**src/rtl/board_pkg.sv**
```systemverilog
// Shared cell encodings and board defaults for the board-memory responder.
package board_pkg;

    localparam int unsigned BOARD_WIDTH = 6;

    localparam logic [1:0] CELL_WATER = 2'b00;
    localparam logic [1:0] CELL_BOAT  = 2'b01;
    localparam logic [1:0] CELL_HIT   = 2'b10;
    localparam logic [1:0] CELL_MISS  = 2'b11;

    typedef enum logic [0:0] {StClear, StIdle} clr_state_t;

endpackage

```
**src/rtl/board_clear_seq.sv**
```systemverilog
// Clear engine: walks every cell index once, one per cycle, while busy is high.
module board_clear_seq
    import board_pkg::*;
#(
    parameter int unsigned CELLS = 36,
    parameter int unsigned IW    = 6
) (
    input  logic          clk,
    input  logic          rstn,
    input  logic          clr_start,
    output logic          clr_we,
    output logic [IW-1:0] clr_idx,
    output logic          busy
);

    clr_state_t    state_q, state_d;
    logic [IW-1:0] idx_q, idx_d;

    always_ff @(posedge clk or negedge rstn) begin
        if (!rstn) begin
            state_q <= StClear;
            idx_q   <= '0;
        end else begin
            state_q <= state_d;
            idx_q   <= idx_d;
        end
    end

    always_comb begin
        state_d = state_q;
        idx_d   = idx_q;
        unique case (state_q)
            StClear: begin
                if (clr_start) begin
                    idx_d = '0;
                end else if (idx_q == IW'(CELLS - 1)) begin
                    state_d = StIdle;
                    idx_d   = '0;
                end else begin
                    idx_d = idx_q + 1'b1;
                end
            end
            StIdle: begin
                if (clr_start) begin
                    state_d = StClear;
                    idx_d   = '0;
                end
            end
            default: state_d = StClear;
        endcase
    end

    assign busy    = (state_q == StClear);
    assign clr_we  = busy;
    assign clr_idx = idx_q;

endmodule

```
**src/rtl/board_mem.sv**
```systemverilog
// Board cell store: one-cycle request responder, clear engine, boat counter and display port.
module board_mem
    import board_pkg::*;
#(
    parameter int unsigned WIDTH = BOARD_WIDTH,
    parameter int unsigned AW    = 3,
    parameter int unsigned CW    = 6
) (
    input  logic          clk,
    input  logic          rstn,
    input  logic [AW-1:0] mem_addr_x,
    input  logic [AW-1:0] mem_addr_y,
    input  logic [1:0]    mem_wr_data,
    input  logic          mem_wr_en,
    input  logic          mem_in_valid,
    output logic [1:0]    mem_rd_data,
    output logic          mem_ready,
    output logic          mem_err,
    input  logic          clr_start,
    output logic          busy,
    input  logic [AW-1:0] disp_x,
    input  logic [AW-1:0] disp_y,
    output logic [1:0]    disp_data,
    output logic [CW-1:0] boat_cnt,
    output logic          all_sunk
);

    localparam int unsigned CELLS = WIDTH * WIDTH;
    localparam int unsigned IW    = $clog2(CELLS);

    logic [1:0]    cells [CELLS];
    logic          clr_we;
    logic [IW-1:0] clr_idx;

    board_clear_seq #(
        .CELLS (CELLS),
        .IW    (IW)
    ) u_clear_seq (
        .clk       (clk),
        .rstn      (rstn),
        .clr_start (clr_start),
        .clr_we    (clr_we),
        .clr_idx   (clr_idx),
        .busy      (busy)
    );

    logic          accept, req_in_range, req_write, disp_in_range;
    logic [IW-1:0] req_idx, disp_idx;
    logic [1:0]    old_cell, disp_cell;

    assign accept        = mem_in_valid && !busy && !clr_start;
    assign req_in_range  = (32'(mem_addr_x) < WIDTH) && (32'(mem_addr_y) < WIDTH);
    assign req_idx       = IW'(32'(mem_addr_y) * WIDTH + 32'(mem_addr_x));
    assign req_write     = accept && req_in_range && mem_wr_en;
    assign old_cell      = req_in_range ? cells[req_idx] : CELL_WATER;
    assign disp_in_range = (32'(disp_x) < WIDTH) && (32'(disp_y) < WIDTH);
    assign disp_idx      = IW'(32'(disp_y) * WIDTH + 32'(disp_x));
    assign disp_cell     = (disp_in_range && !busy) ? cells[disp_idx] : CELL_WATER;

    // No reset on the array; the clear engine initialises it after every reset.
    always_ff @(posedge clk) begin
        if (clr_we) begin
            cells[clr_idx] <= CELL_WATER;
        end else if (req_write) begin
            cells[req_idx] <= mem_wr_data;
        end
    end

    logic [1:0]    rd_d;
    logic [CW-1:0] cnt_d;

    always_comb begin
        rd_d  = mem_rd_data;
        cnt_d = boat_cnt;
        if (accept) begin
            rd_d = old_cell;
        end
        if (clr_start) begin
            cnt_d = '0;
        end else if (req_write) begin
            if (old_cell != CELL_BOAT && mem_wr_data == CELL_BOAT &&
                boat_cnt != CW'(CELLS)) begin
                cnt_d = boat_cnt + 1'b1;
            end else if (old_cell == CELL_BOAT && mem_wr_data != CELL_BOAT &&
                         boat_cnt != '0) begin
                cnt_d = boat_cnt - 1'b1;
            end
        end
    end

    always_ff @(posedge clk or negedge rstn) begin
        if (!rstn) begin
            mem_ready   <= 1'b0;
            mem_rd_data <= CELL_WATER;
            mem_err     <= 1'b0;
            disp_data   <= CELL_WATER;
            boat_cnt    <= '0;
        end else begin
            mem_ready   <= accept;
            mem_rd_data <= rd_d;
            mem_err     <= accept && !req_in_range;
            disp_data   <= disp_cell;
            boat_cnt    <= cnt_d;
        end
    end

    assign all_sunk = (boat_cnt == '0) && !busy;

endmodule

```
**config.mk**
```make
export PLATFORM = ihp-sg13g2
export DESIGN_NAME = board_mem
export DESIGN_NICKNAME = d
export VERILOG_FILES = /design/src/rtl/board_pkg.sv /design/src/rtl/board_clear_seq.sv /design/src/rtl/board_mem.sv
export SDC_FILE = /design/constraint.sdc
export NUM_CORES = 1
export LEC_CHECK = 0
export BUFFER_PORTS_ARGS = -buffer_cell sg13g2_buf_2
export CORE_MARGIN = 17
export CORE_UTILIZATION = 40
export DETAILED_ROUTE_END_ITERATION = 8
export RECOVER_POWER = 50
export SYNTH_ARGS = -nofsm -noshare
export SYNTH_HDL_FRONTEND = slang
export SYNTH_SLANG_ARGS = --single-unit
```
**constraint.sdc**
```tcl
create_clock -name clk -period 2.47 [get_ports clk]
set_input_delay 0.494 -clock clk [delete_from_list [all_inputs] [get_ports clk]]
set_output_delay 0.494 -clock clk [all_outputs]
set_load 0.01 [all_outputs]
```
==> impl_results.md, run 1 <==
- Number of CTS-inserted buffers: 17
- Metal3 demand-to-capacity share in global routing: 11.3%
- Die extent in y: 194 um
- TNS Setup: 0 ns
- Largest net degree at the start of global routing: 17
- Period utilization: 90.1%
- Number of levels in the clock H-tree: 4
- Setup slack of the critical path after layout: 0.244 ns
- Worst Hold End: mem_rd_data[1]
- Count of final max-slew check failures: 0
- Number of iterations in the first detailed-routing pass: 4
- First-pass GRT wire length: 30300 um
- HPWL reported at the end of detailed placement: 15200 um
- Starting density of the core: 41.3%
- Clock tree from TritonCTS: done
- Length of routed Metal3 wiring: 8480 um
- Metal2 routed wirelength after detailed routing: 10300 um
- Worst setup slack after placement: -0.00382 ns
- Total track usage: 7.18%
- Critical hold path startpoint: mem_rd_data[1]
- Clock sink count: 91
- Via total after detailed routing: 4140
- DRT iter0 DRCs: 206
- Flip-flop cell with the highest count after synthesis: sg13g2_dfrbpq_1
- Cell internal power dissipation: 0.00315 W
- Critical path peak fanout: 6
- Synthesis Warnings: 1
- Number of global-route vias before repair: 4412
- Clk Latency, worst-skew pair: 0.31 ns
- Post-CTS repair timing setup buffer count: 0
- Max_slew headroom: 80.5%
- Reg-to-Reg End: cells[19][0]
- Critical path class: input port to flip-flop
- Kind of path behind the tightest hold check: flip-flop to flip-flop
- R2r startpoint: u_clear_seq.state_q
- Number of fill cells in the layout: 1418
- Total congestion overflow after global routing: 0
- Metal4 routing resource usage after global routing: 0.0949%
- Core Footprint: 0.0247 mm^2
- Total of hold buffers inserted after clock tree synthesis: 0
- Total Routed Length: 19300 um
- CTS clock-pin slew for the worst setup and hold paths: 0.03 ns
- Critical Path Source Type: input port
- Fraction of final layout cells sized beyond drive strength 1: 7.00%
- Remaining routing DRC violations: 0
- Most used routing layer: Metal2
- Fraction of power spent switching nets: 15.8%
- Leak: 863 nW
- Unrepaired setup endpoints after global routing: no
- Hold-critical path depth: 2
- Syn-to-layout area delta: 16.9%
- Count of inserted antenna diode cells: 0
- Proportion of power drawn by the clock network: 38.2%
- Pins over their fanout limit: 1
- Post-synthesis cell area: 0.0102 mm^2
- Std cell rows: 41
- Sequential share of power: 53.5%
- Routed wire length per instance: 29.3 um
- Total of endpoints with negative setup slack in the final report: 0
- Category of the worst setup path capture point: flip-flop
- Number of nets with antenna violations after routing: 0
- PostCTS Resize Cnt: 0
- Clk Tree Root Cell: sg13g2_buf_8
- Run status: finished, violations left
- FF/Latch Area: 0.00446 mm^2
- GR Layer Usage Metal2: 18.0%
- Yosys cell types: 32
- Combinational share of power: 8.3%
- Core utilization of the finished layout: 48.3%
- Antenna violations before repair: 0
- R2r worst-path depth: 8
- Deepest clock path buffer count: 2
- Violated checks: fanout limit
- Number of instances in the synthesized netlist: 511
- Tmin final: 2.23 ns
- Yosys reg bits: 91
- Power density over the cells: 314 mW/mm^2
- Taps Inserted: 0
- Data arrival, critical path: 2.38 ns
- Avg Vias per Cell: 6.30
- Required time of the critical path: 2.62 ns
- Post-layout net count: 673
- Post-layout power: 0.00375 W
- Total length of routed Metal4 wires: 463 um
- Register-to-register setup slack: 0.64 ns
- Achievable Freq: 449 MHz
- Layout Skew: 0.0147 ns
- Final-report hold violation count: 0
- Area taken by multi-input logic gates: 0.00523 mm^2
- Sequential cell area fraction in the yosys report: 43.7%
- Width of the die: 194 um
- Synthesized area divided by synthesized cell count: 20.0 um^2
- Max Cap Viol: 0
- Port Buffers: 32
- Net switching component of the power: 0.000591 W
- Die area: 0.0375 mm^2
- Final-layout worst hold slack: 0.284 ns
- Maximum resistive drop on vdd: 3.96 mV
- IO Count: 33
- Actual transition at the worst max-transition pin: 0.488 ns
- Global placement routability congestion: 0.457
-- flip-flops by register name, summed over array words and instances (netlist names) --
register	cells
mem_err	1
mem_rd_data	2
u_clear_seq.clr_idx	6
cells	72
mem_ready	1
disp_data	2
u_clear_seq.state_q	1
boat_cnt	6
-- final cells by class --
| cell class | instances | share of cell area (%) |
|---|---|---|
| clock inverter | 5 | 0.228 |
| timing repair buffer | 91 | 6.61 |
| tie | 72 | 4.38 |
| sequential | 91 | 37.4 |
| inverter | 28 | 1.28 |
| multi-input combinational | 353 | 43.9 |
| clock buffer | 17 | 6.28 |
-- how the worst max path moves through the flow --
stage	slack [ns]	endpoint	startpoint
2_1_floorplan	0.01	boat_cnt[3]	mem_addr_x[2]
3_3_place_gp	0.02	boat_cnt[2]	mem_addr_x[2]
3_5_place_dp	-0.004	boat_cnt[0]	mem_addr_x[2]
4_1_cts	0.31	boat_cnt[1]	mem_addr_x[2]
5_1_grt	0.08	boat_cnt[1]	mem_addr_x[2]
6_report	0.24	boat_cnt[1]	mem_addr_x[2]
-- cells in the final DEF, fill, tap and decap left out, types with 23 or more instances in the layout --
| master | count |
|---|---|
| sg13g2_buf_1 | 64 |
| sg13g2_buf_2 | 23 |
| sg13g2_dfrbpq_1 | 91 |
| sg13g2_inv_1 | 33 |
| sg13g2_mux2_1 | 86 |
| sg13g2_mux4_1 | 40 |
| sg13g2_nand2_1 | 26 |
| sg13g2_nand2b_1 | 28 |
| sg13g2_nor2_1 | 24 |
| sg13g2_o21ai_1 | 24 |
| sg13g2_tiehi | 72 |
-- cells in the mapped netlist (3+ instances only) --
library cell     number  area share (%)
sg13g2_mux4_1        40              15
sg13g2_buf_2          4            0.36
sg13g2_xnor2_1        8             1.1
sg13g2_nor2_1        24             1.7
sg13g2_nand4_1        6            0.64
sg13g2_a221oi_1       4            0.57
sg13g2_inv_1         28             1.5
sg13g2_nor3_1        16             1.4
sg13g2_o21ai_1       24             2.1
sg13g2_or2_1         19             1.7
sg13g2_a21o_1         6            0.75
sg13g2_and2_1         9            0.80
sg13g2_a21oi_1       15             1.3
sg13g2_nand3_1       13             1.2
sg13g2_dfrbpq_1      91              44
sg13g2_nor4_1         4            0.43
sg13g2_buf_1         30             2.1
sg13g2_nand2b_1      28             2.5
sg13g2_nor2b_1        7            0.62
sg13g2_mux2_1        86              15
sg13g2_a22oi_1        5            0.53
sg13g2_and3_1         3            0.37
sg13g2_xor2_1         5            0.71
sg13g2_nand2_1       26             1.8
-- power by group through the flow --
stage,Clock [W],Sequential (W),Combinational (W)
3_5_place_dp,0,0.00202,0.000306
4_1_cts,0.00146,0.00200,0.000307
3_3_place_gp,0,0.00202,0.000303
6_report,0.00143,0.00200,0.000309
5_1_grt,0.00152,0.00200,0.000329
2_1_floorplan,0,0.00202,0.000232
-- through the flow --
step | cells | cell area (um^2)
2_1_floorplan | 582 | 10700
3_3_place_gp | 635 | 11200
3_5_place_dp | 635 | 11200
4_1_cts | 657 | 12000
5_1_grt | 657 | 11900
6_report | 657 | 11900
-- layer usage --
layer,vias up,part of all wire (%)
Metal2,1895,54
Metal5,-,0.016
Metal1,2169,-
Metal4,2,2.4
Metal3,74,44
-- worst max-delay path, cell delays in order --
cell and delay, ns:
sg13g2_buf_1 0.07, sg13g2_or2_1 0.12, sg13g2_a221oi_1 0.16, sg13g2_buf_1 0.13, sg13g2_xnor2_1 0.13, sg13g2_buf_8 0.12, sg13g2_mux4_1 0.23, sg13g2_a221oi_1 0.16
sg13g2_o21ai_1 0.13, sg13g2_a21oi_2 0.15, sg13g2_buf_1 0.18, sg13g2_xnor2_1 0.12, sg13g2_nor2_1 0.05, sg13g2_a221oi_1 0.12
-- cells by family after synthesis --
| group | after synthesis | synth area share (%) |
|---|---|---|
| mux | 127 | 30.4 |
| compound gates | 55 | 5.46 |
| other cells | 1 | 0.0711 |
| xor+xnor | 13 | 1.85 |
| flops | 91 | 43.7 |
| simple gates | 158 | 13.6 |
| buf+inv | 66 | 4.94 |
(Power assumes the default switching activity.)
==> run 2, diff against run 1 <==
--- a/config.mk
+++ b/config.mk
@@ -10,6 +10,7 @@
 export CORE_UTILIZATION = 40
 export DETAILED_ROUTE_END_ITERATION = 8
 export RECOVER_POWER = 50
+export REMOVE_ABC_BUFFERS = 1
 export SYNTH_ARGS = -nofsm -noshare
 export SYNTH_HDL_FRONTEND = slang
 export SYNTH_SLANG_ARGS = --single-unit
==> run 2 against run 1 <==
- the flow still finishes with violations (fanout limit)
- global-route usage shrank 0.086 points
- via count grew 1.1%
- largest power group unchanged
- highest routed layer unchanged
- critical path depth decreased by 1
- register-to-register slack improved by 0.09 ns
- clock power hardly changed
- critical endpoint is now boat_cnt[3]
- routed wire length is 1.8% lower
==> impl_results.md, run 2 (synthesis gave the netlist of run 1 again) <==
- Kind of path behind the tightest hold check: flip-flop to flip-flop (unchanged)
- Final-layout worst hold slack: 0.299 ns (was 0.284 ns)
- Antenna violations before repair: 0 (unchanged)
- Largest net degree at the start of global routing: 17 (unchanged)
- Total congestion overflow after global routing: 0 (unchanged)
- Delay of the slowest critical-path stage: 0.24 ns (was 0.23 ns)
- Core utilization of the finished layout: 48.0% (was 48.3%)
- Final non-filler cell total: 650 (was 657)
- Deepest clock path buffer count: 2 (unchanged)
- IO Count: 33 (unchanged)
- Number of nets with antenna violations after routing: 0 (unchanged)
- Number of instances in the placed design: 628 (was 635)
- Count of final max-slew check failures: 0 (unchanged)
- Number of iterations in the first detailed-routing pass: 4 (unchanged)
- Number of global-route vias before repair: 4416 (was 4412)
- Leak: 867 nW (was 863 nW)
- R2r worst-path depth: 9 (was 8)
- Worst Hold End: mem_rd_data[1] (unchanged)
- Tmin final: 2.15 ns (was 2.23 ns)
- HPWL reported at the end of detailed placement: 14900 um (was 15200 um)
- Maximum resistive drop on vdd: 2.63 mV (was 3.96 mV)
- DRT iter0 DRCs: 203 (was 206)
- Die extent in y: 194 um (unchanged)
- Die area: 0.0375 mm^2 (unchanged)
- Most used cells in the layout excluding fill and tap cells: sg13g2_dfrbpq_1 (91), sg13g2_mux2_1 (86), sg13g2_tiehi (72) (unchanged)
- Taps Inserted: 0 (unchanged)
- Std cell rows: 41 (unchanged)
- Worst path top cell family by delay: compound AO/OA/AOI/OAI gates (unchanged)
- Unrepaired setup endpoints after global routing: no (unchanged)
- Setup slack of the critical path after layout: 0.317 ns (was 0.244 ns)
- PostCTS Resize Cnt: 0 (unchanged)
- Pins over their fanout limit: 1 (unchanged)
- Most common library cell in the layout ignoring fill and taps: sg13g2_dfrbpq_1 (unchanged)
- Reg-to-Reg End: cells[24][1] (was cells[19][0])
- First-pass GRT wire length: 30000 um (was 30300 um)
- Post-layout net count: 666 (was 673)
- Total track usage: 7.09% (was 7.18%)
- CP bufs+invs: 3 (was 4)
- Global placement routability congestion: 0.465 (was 0.457)
- Data arrival, critical path: 2.35 ns (was 2.38 ns)
- Category of the worst setup path capture point: flip-flop (unchanged)
- Starting density of the core: 41.3% (unchanged)
- Violated checks: fanout limit (unchanged)
- Max Cap Viol: 0 (unchanged)
- Total of endpoints with negative setup slack in the final report: 0 (unchanged)
- Run status: finished, violations left (unchanged)
- Final-report hold violation count: 0 (unchanged)
- Critical path class: input port to flip-flop (unchanged)
- Achievable Freq: 464 MHz (was 449 MHz)
- Remaining routing DRC violations: 0 (unchanged)
- Critical Path Source Type: input port (unchanged)
- Critical hold path startpoint: mem_rd_data[1] (unchanged)
- Slowest stage cell, crit path: sg13g2_mux4_1 (unchanged)
- Register-to-register setup slack: 0.73 ns (was 0.64 ns)
- Post-CTS repair timing setup buffer count: 0 (unchanged)
- Critical path peak fanout: 8 (was 6)
- Power density over the cells: 315 mW/mm^2 (was 314 mW/mm^2)
- Clk Latency, worst-skew pair: 0.31 ns (about the same)
- Period utilization: 87.2% (was 90.1%)
- Max_slew headroom: 81.2% (was 80.5%)
- Post-layout power: 0.00373 W (was 0.00375 W)
- Actual transition at the worst max-transition pin: 0.471 ns (was 0.488 ns)
- Number of levels in the clock H-tree: 4 (unchanged)
- Via total after detailed routing: 4185 (was 4140)
- Clock sink count: 91 (unchanged)
- Clock tree from TritonCTS: done (unchanged)
- Required time of the critical path: 2.66 ns (was 2.62 ns)
- Reg with most FFs: cells (unchanged)
- Avg Vias per Cell: 6.44 (was 6.30)
- Port Buffers: 32 (unchanged)
- Worst setup slack after placement: 0.00780 ns (was -0.00382 ns)
- Max reg flops: 72 (unchanged)
- CTS clock-pin slew for the worst setup and hold paths: 0.03 ns (about the same)
- Clk Tree Root Cell: sg13g2_buf_8 (unchanged)
- Core Footprint: 0.0247 mm^2 (unchanged)
- Number of CTS-inserted buffers: 17 (unchanged)
- Worst path cell trace: buf_1 > or2_1 > a221oi_1 > xnor2_1 > buf_8 > mux4_1 > a221oi_1 > o21ai_1 > a21oi_2 > buf_8 > nor3_1 > nor4_1 > a21o_1 (was buf_1 > or2_1 > a221oi_1 > buf_1 > xnor2_1 > buf_8 > mux4_1 > a221oi_1 > o21ai_1 > a21oi_2 > buf_1 > xnor2_1 > nor2_1 > a221oi_1)
- Fraction of final layout cells sized beyond drive strength 1: 6.77% (was 7.00%)
- Number of fill cells in the layout: 1415 (was 1418)
- R2r startpoint: u_clear_seq.state_q (unchanged)
- Total Routed Length: 18900 um (was 19300 um)
- Total of hold buffers inserted after clock tree synthesis: 0 (unchanged)
- Hold-critical path depth: 2 (unchanged)
- Width of the die: 194 um (unchanged)
- Routed wire length per instance: 29.1 um (was 29.3 um)
- Count of inserted antenna diode cells: 0 (unchanged)
- Layout Skew: 0.0172 ns (was 0.0147 ns)
- Syn-to-layout area delta: 16.3% (was 16.9%)
[run 2: layout make-up]
type | count | area, um^2 | share of cell area, %
inverters | 28 | 152 | 1.28
clock buffers | 17 | 749 | 6.32
multi-input cells | 353 | 5230 | 44.1
clock inverters | 5 | 27.2 | 0.229
flip-flops and latches | 91 | 4460 | 37.6
repair buffers | 84 | 720 | 6.07
tie cells | 72 | 523 | 4.40
[run 2: power breakdown]
| part | internal (W) | switching, W |
|---|---|---|
| clock | 0.000975 | 0.000452 |
| sequential | 0.00200 | 0.00000402 |
| combinational | 0.000171 | 0.000129 |
| total | 0.00315 | 0.000585 |
[run 2: how the worst max path moves through the flow]
stage / cells past startpoint / end / slack (ns) / from
after floorplan: 10 / boat_cnt[3] / -0.04 / mem_addr_y[0]
after global placement: 13 / boat_cnt[3] / 0.01 / mem_addr_x[2]
after detailed placement: 13 / boat_cnt[3] / 0.008 / mem_addr_x[2]
after CTS: 13 / boat_cnt[3] / 0.32 / mem_addr_x[2]
after global routing: 13 / boat_cnt[3] / 0.09 / mem_addr_x[2]
final: 13 / boat_cnt[3] / 0.32 / mem_addr_x[2]
[run 2: worst reg2reg max path: stages, from the launching register on]
cell             delay, ns
sg13g2_dfrbpq_1       0.19
sg13g2_nand3_1        0.15
sg13g2_inv_1          0.07
sg13g2_buf_1          0.11
sg13g2_nand3_1        0.19
sg13g2_and2_1         0.15
sg13g2_a21oi_1        0.14
sg13g2_o21ai_1        0.26
sg13g2_or2_1          0.19
sg13g2_mux2_1         0.15
[run 2: per-layer routing]
layer | up-vias | wire length [um] | GRT usage (%)
Metal5 | - | 23 | 0
Metal2 | 1895 | 9150 | 16.7
Metal4 | 2 | 1340 | 0.640
Metal3 | 141 | 8410 | 11.6
Metal1 | 2147 | - | -
[run 2: metrics by stage]
| step | instance area (um^2) | setup TNS (ns) |
|---|---|---|
| after floorplan | 10400 | -0.0720 |
| after global placement | 11100 | 0 |
| after detailed placement | 11100 | 0 |
| after CTS | 11900 | 0 |
| after global routing | 11900 | 0 |
| final | 11900 | 0 |
==> run 3, diff against run 2 <==
--- a/config.mk
+++ b/config.mk
@@ -9,8 +9,10 @@
 export CORE_MARGIN = 17
 export CORE_UTILIZATION = 40
 export DETAILED_ROUTE_END_ITERATION = 8
+export PLACE_DENSITY_LB_ADDON = 0.2
 export RECOVER_POWER = 50
 export REMOVE_ABC_BUFFERS = 1
+export SETUP_SLACK_MARGIN = 0.3
 export SYNTH_ARGS = -nofsm -noshare
 export SYNTH_HDL_FRONTEND = slang
 export SYNTH_SLANG_ARGS = --single-unit
==> constraint.sdc (replaced) <==
create_clock -name clk -period 2.4 [get_ports clk]
set_input_delay 0.48 -clock clk [delete_from_list [all_inputs] [get_ports clk]]
set_output_delay 0.48 -clock clk [all_outputs]
set_load 0.01 [all_outputs]
==> run 3 against run 2 <==
- the flow still finishes with violations (fanout limit)
- non-clock buffer count rose by 32
- clock power grew 4%
- power rose by 4.1%
- critical path type unchanged
==> impl_results.md, run 3 (synthesis gave the netlist of run 1 again) <==
- Run status: finished, violations left (unchanged)
- Violated checks: fanout limit (unchanged)
- Post-layout net count: 698 (was 666)
- Antenna violations before repair: 0 (unchanged)
- Final-report hold violation count: 0 (unchanged)
- Fraction of final layout cells sized beyond drive strength 1: 7.92% (was 6.77%)
- Number of iterations in the first detailed-routing pass: 4 (unchanged)
- Critical path peak fanout: 6 (was 8)
- Actual transition at the worst max-transition pin: 0.439 ns (was 0.471 ns)
- Layout Skew: 0.00757 ns (was 0.0172 ns)
- Largest net degree at the start of global routing: 17 (unchanged)
- Count of inserted antenna diode cells: 0 (unchanged)
- Worst Hold End: mem_rd_data[1] (unchanged)
- Data arrival, critical path: 2.39 ns (was 2.35 ns)
- HPWL reported at the end of detailed placement: 15700 um (was 14900 um)
- Taps Inserted: 0 (unchanged)
- Core Footprint: 0.0247 mm^2 (unchanged)
- Metal4 routing resource usage after global routing: 0% (was 0.640%)
- CTS clock-pin slew for the worst setup and hold paths: 0.03 ns (about the same)
- Syn-to-layout area delta: 19.4% (was 16.3%)
- Clk Latency, worst-skew pair: 0.30 ns (was 0.31 ns)
- DRT iter0 DRCs: 326 (was 203)
- Deepest clock path buffer count: 2 (unchanged)
- Number of CTS-inserted buffers: 17 (unchanged)
- Total track usage: 7.45% (was 7.09%)
- Clk Tree Root Cell: sg13g2_buf_8 (unchanged)
- Tmin final: 2.20 ns
- Register-to-register setup slack: 0.67 ns (was 0.73 ns)
- Number of nets with antenna violations after routing: 0 (unchanged)
- Setup slack of the critical path after layout: 0.198 ns (was 0.317 ns)
- Maximum resistive drop on vdd: 4.44 mV (was 2.63 mV)
- Kind of path behind the tightest hold check: flip-flop to flip-flop (unchanged)
- Count of final max-slew check failures: 0 (unchanged)
- First-pass GRT wire length: 31000 um (was 30000 um)
- Routed wire length per instance: 29.7 um (was 29.1 um)
- Via total after detailed routing: 4255 (was 4185)
- Leak: 853 nW (was 867 nW)
- Required time of the critical path: 2.59 ns (was 2.66 ns)
- Reg-to-Reg End: boat_cnt[4] (was cells[24][1])
- Category of the worst setup path capture point: flip-flop (unchanged)
- Total Routed Length: 20300 um (was 18900 um)
- Final design instance area without fill: 0.0122 mm^2 (was 0.0119 mm^2)
- Critical Path Source Type: input port (unchanged)
- Metal3 demand-to-capacity share in global routing: 12.1% (was 11.6%)
- Hold-critical path depth: 2 (unchanged)
- Number of levels in the clock H-tree: 4 (unchanged)
- Worst setup slack after placement: -0.128 ns (was 0.00780 ns)
- Critical path class: input port to flip-flop (unchanged)
- Most common library cell in the layout ignoring fill and taps: sg13g2_dfrbpq_1 (unchanged)
- IO Count: 33 (unchanged)
- Cell Area, Placed: 0.0112 mm^2 (was 0.0111 mm^2)
- Std cell rows: 41 (unchanged)
- GR Layer Usage Metal2: 18.3% (was 16.7%)
- Max_slew headroom: 82.5% (was 81.2%)
- Most used routing layer: Metal2 (unchanged)
- Clock tree from TritonCTS: done (unchanged)
- Max Cap Viol: 0 (unchanged)
- Total of endpoints with negative setup slack in the final report: 0 (unchanged)
- R2r worst-path depth: 11 (was 9)
- Port Buffers: 32 (unchanged)
- Max reg flops: 72 (unchanged)
- Achievable Freq: 454 MHz
- Unrepaired setup endpoints after global routing: yes (was no)
- Width of the die: 194 um (unchanged)
- Avg Vias per Cell: 6.24 (was 6.44)
- Pins over their fanout limit: 1 (unchanged)
- Period utilization: 91.8%
- Remaining routing DRC violations: 0 (unchanged)
- Global placement routability congestion: 0.451 (was 0.465)
- Most used cells in the layout excluding fill and tap cells: sg13g2_dfrbpq_1 (91), sg13g2_mux2_1 (86), sg13g2_buf_1 (85) (was sg13g2_dfrbpq_1 (91), sg13g2_mux2_1 (86), sg13g2_tiehi (72))
- R2r startpoint: cells[22][1] (was u_clear_seq.state_q)
- Total congestion overflow after global routing: 0 (unchanged)
- Number of global-route vias before repair: 4430 (was 4416)
- Die area: 0.0375 mm^2 (unchanged)
- Clock sink count: 91 (unchanged)
- Critical hold path startpoint: mem_rd_data[1] (unchanged)
- Starting density of the core: 41.3% (unchanged)
- Die extent in y: 194 um (unchanged)
- Reg with most FFs: cells (unchanged)
- Power density over the cells: 319 mW/mm^2 (was 315 mW/mm^2)
run 3: changes by cell type in the layout (fill, tap and decap cells not counted):
cell / previous run / this run
sg13g2_buf_16: 16 / 17
sg13g2_buf_1: 59 / 85
sg13g2_buf_8: 4 / 6
sg13g2_buf_2: 18 / 25
sg13g2_a21oi_1: 15 / 14
sg13g2_buf_4: 4 / 0
sg13g2_nor4_1: 4 / 3
sg13g2_a21oi_2: 1 / 2
sg13g2_nor4_2: 0 / 1
sg13g2_nor3_2: 0 / 2
sg13g2_nor3_1: 16 / 14
run 3: worst max-delay path by stage:
| stage | from | endpoint | slack (ns) | cells after the start |
|---|---|---|---|---|
| floorplan | mem_addr_y[0] | boat_cnt[3] | -0.09 | 10 |
| global placement | mem_addr_x[2] | boat_cnt[2] | -0.03 | 13 |
| detailed placement | mem_addr_x[2] | boat_cnt[2] | -0.13 | 15 |
| CTS | mem_addr_x[2] | boat_cnt[0] | 0.30 | 15 |
| global route | mem_addr_x[2] | mem_rd_data[1] | 0.10 | 19 |
| finish | mem_addr_x[2] | boat_cnt[4] | 0.20 | 15 |
run 3: where the power goes:
part	internal [W]	switching (W)	total [W]
Combinational	0.000194	0.000139	0.000333
Sequential	0.00206	0.00000400	0.00206
Clock	0.00100	0.000487	0.00149
Total	0.00326	0.000629	0.00389
run 3: per-stage QoR:
step                      hold WS, ns  utilization, %  TNS [ns]  power, W  cells
after floorplan                 0.288               -    -0.184   0.00230    544
after global placement          0.277            45.5   -0.0532   0.00239    644
after detailed placement        0.278            45.5    -0.455   0.00239    644
after CTS                       0.287            49.1         0   0.00391    677
after global routing            0.300            49.3         0   0.00400    682
final                           0.282            49.3         0   0.00389    682
run 3: area by class of cell:
class                      count  area, um^2
multi-input combinational    353        5270
sequential                    91        4460
clock buffer                  17         749
tie                           72         523
inverter                      28         152
fill                        1388       12500
clock inverter                 5        27.2
timing repair buffer         116        1010
run 3: worst max-delay path, cell delays in order:
cell and delay [ns]:
sg13g2_buf_1 0.08, sg13g2_or2_1 0.12, sg13g2_a221oi_1 0.16, sg13g2_buf_2 0.13, sg13g2_xnor2_1 0.09, sg13g2_buf_2 0.13, sg13g2_mux4_1 0.23, sg13g2_a221oi_1 0.16
sg13g2_o21ai_1 0.12, sg13g2_buf_1 0.10, sg13g2_a21oi_2 0.15, sg13g2_buf_1 0.12, sg13g2_mux2_1 0.16, sg13g2_nor2b_1 0.06, sg13g2_mux2_1 0.10
run 3: per-layer routing:
layer   vias to the layer above  wire length [um]
Metal1                     2215                 -
Metal2                     1928             10500
Metal3                      112              9120
Metal4                        0               664
Metal5                        -                 0
run 3: what timing repair did:
action,4_1_cts,5_1_grt
hold buffers,0,0
pin swaps,5,12
resized for setup,3,10
endpoints found under the setup margin,5,7
setup buffers,11,5
cloned,0,0
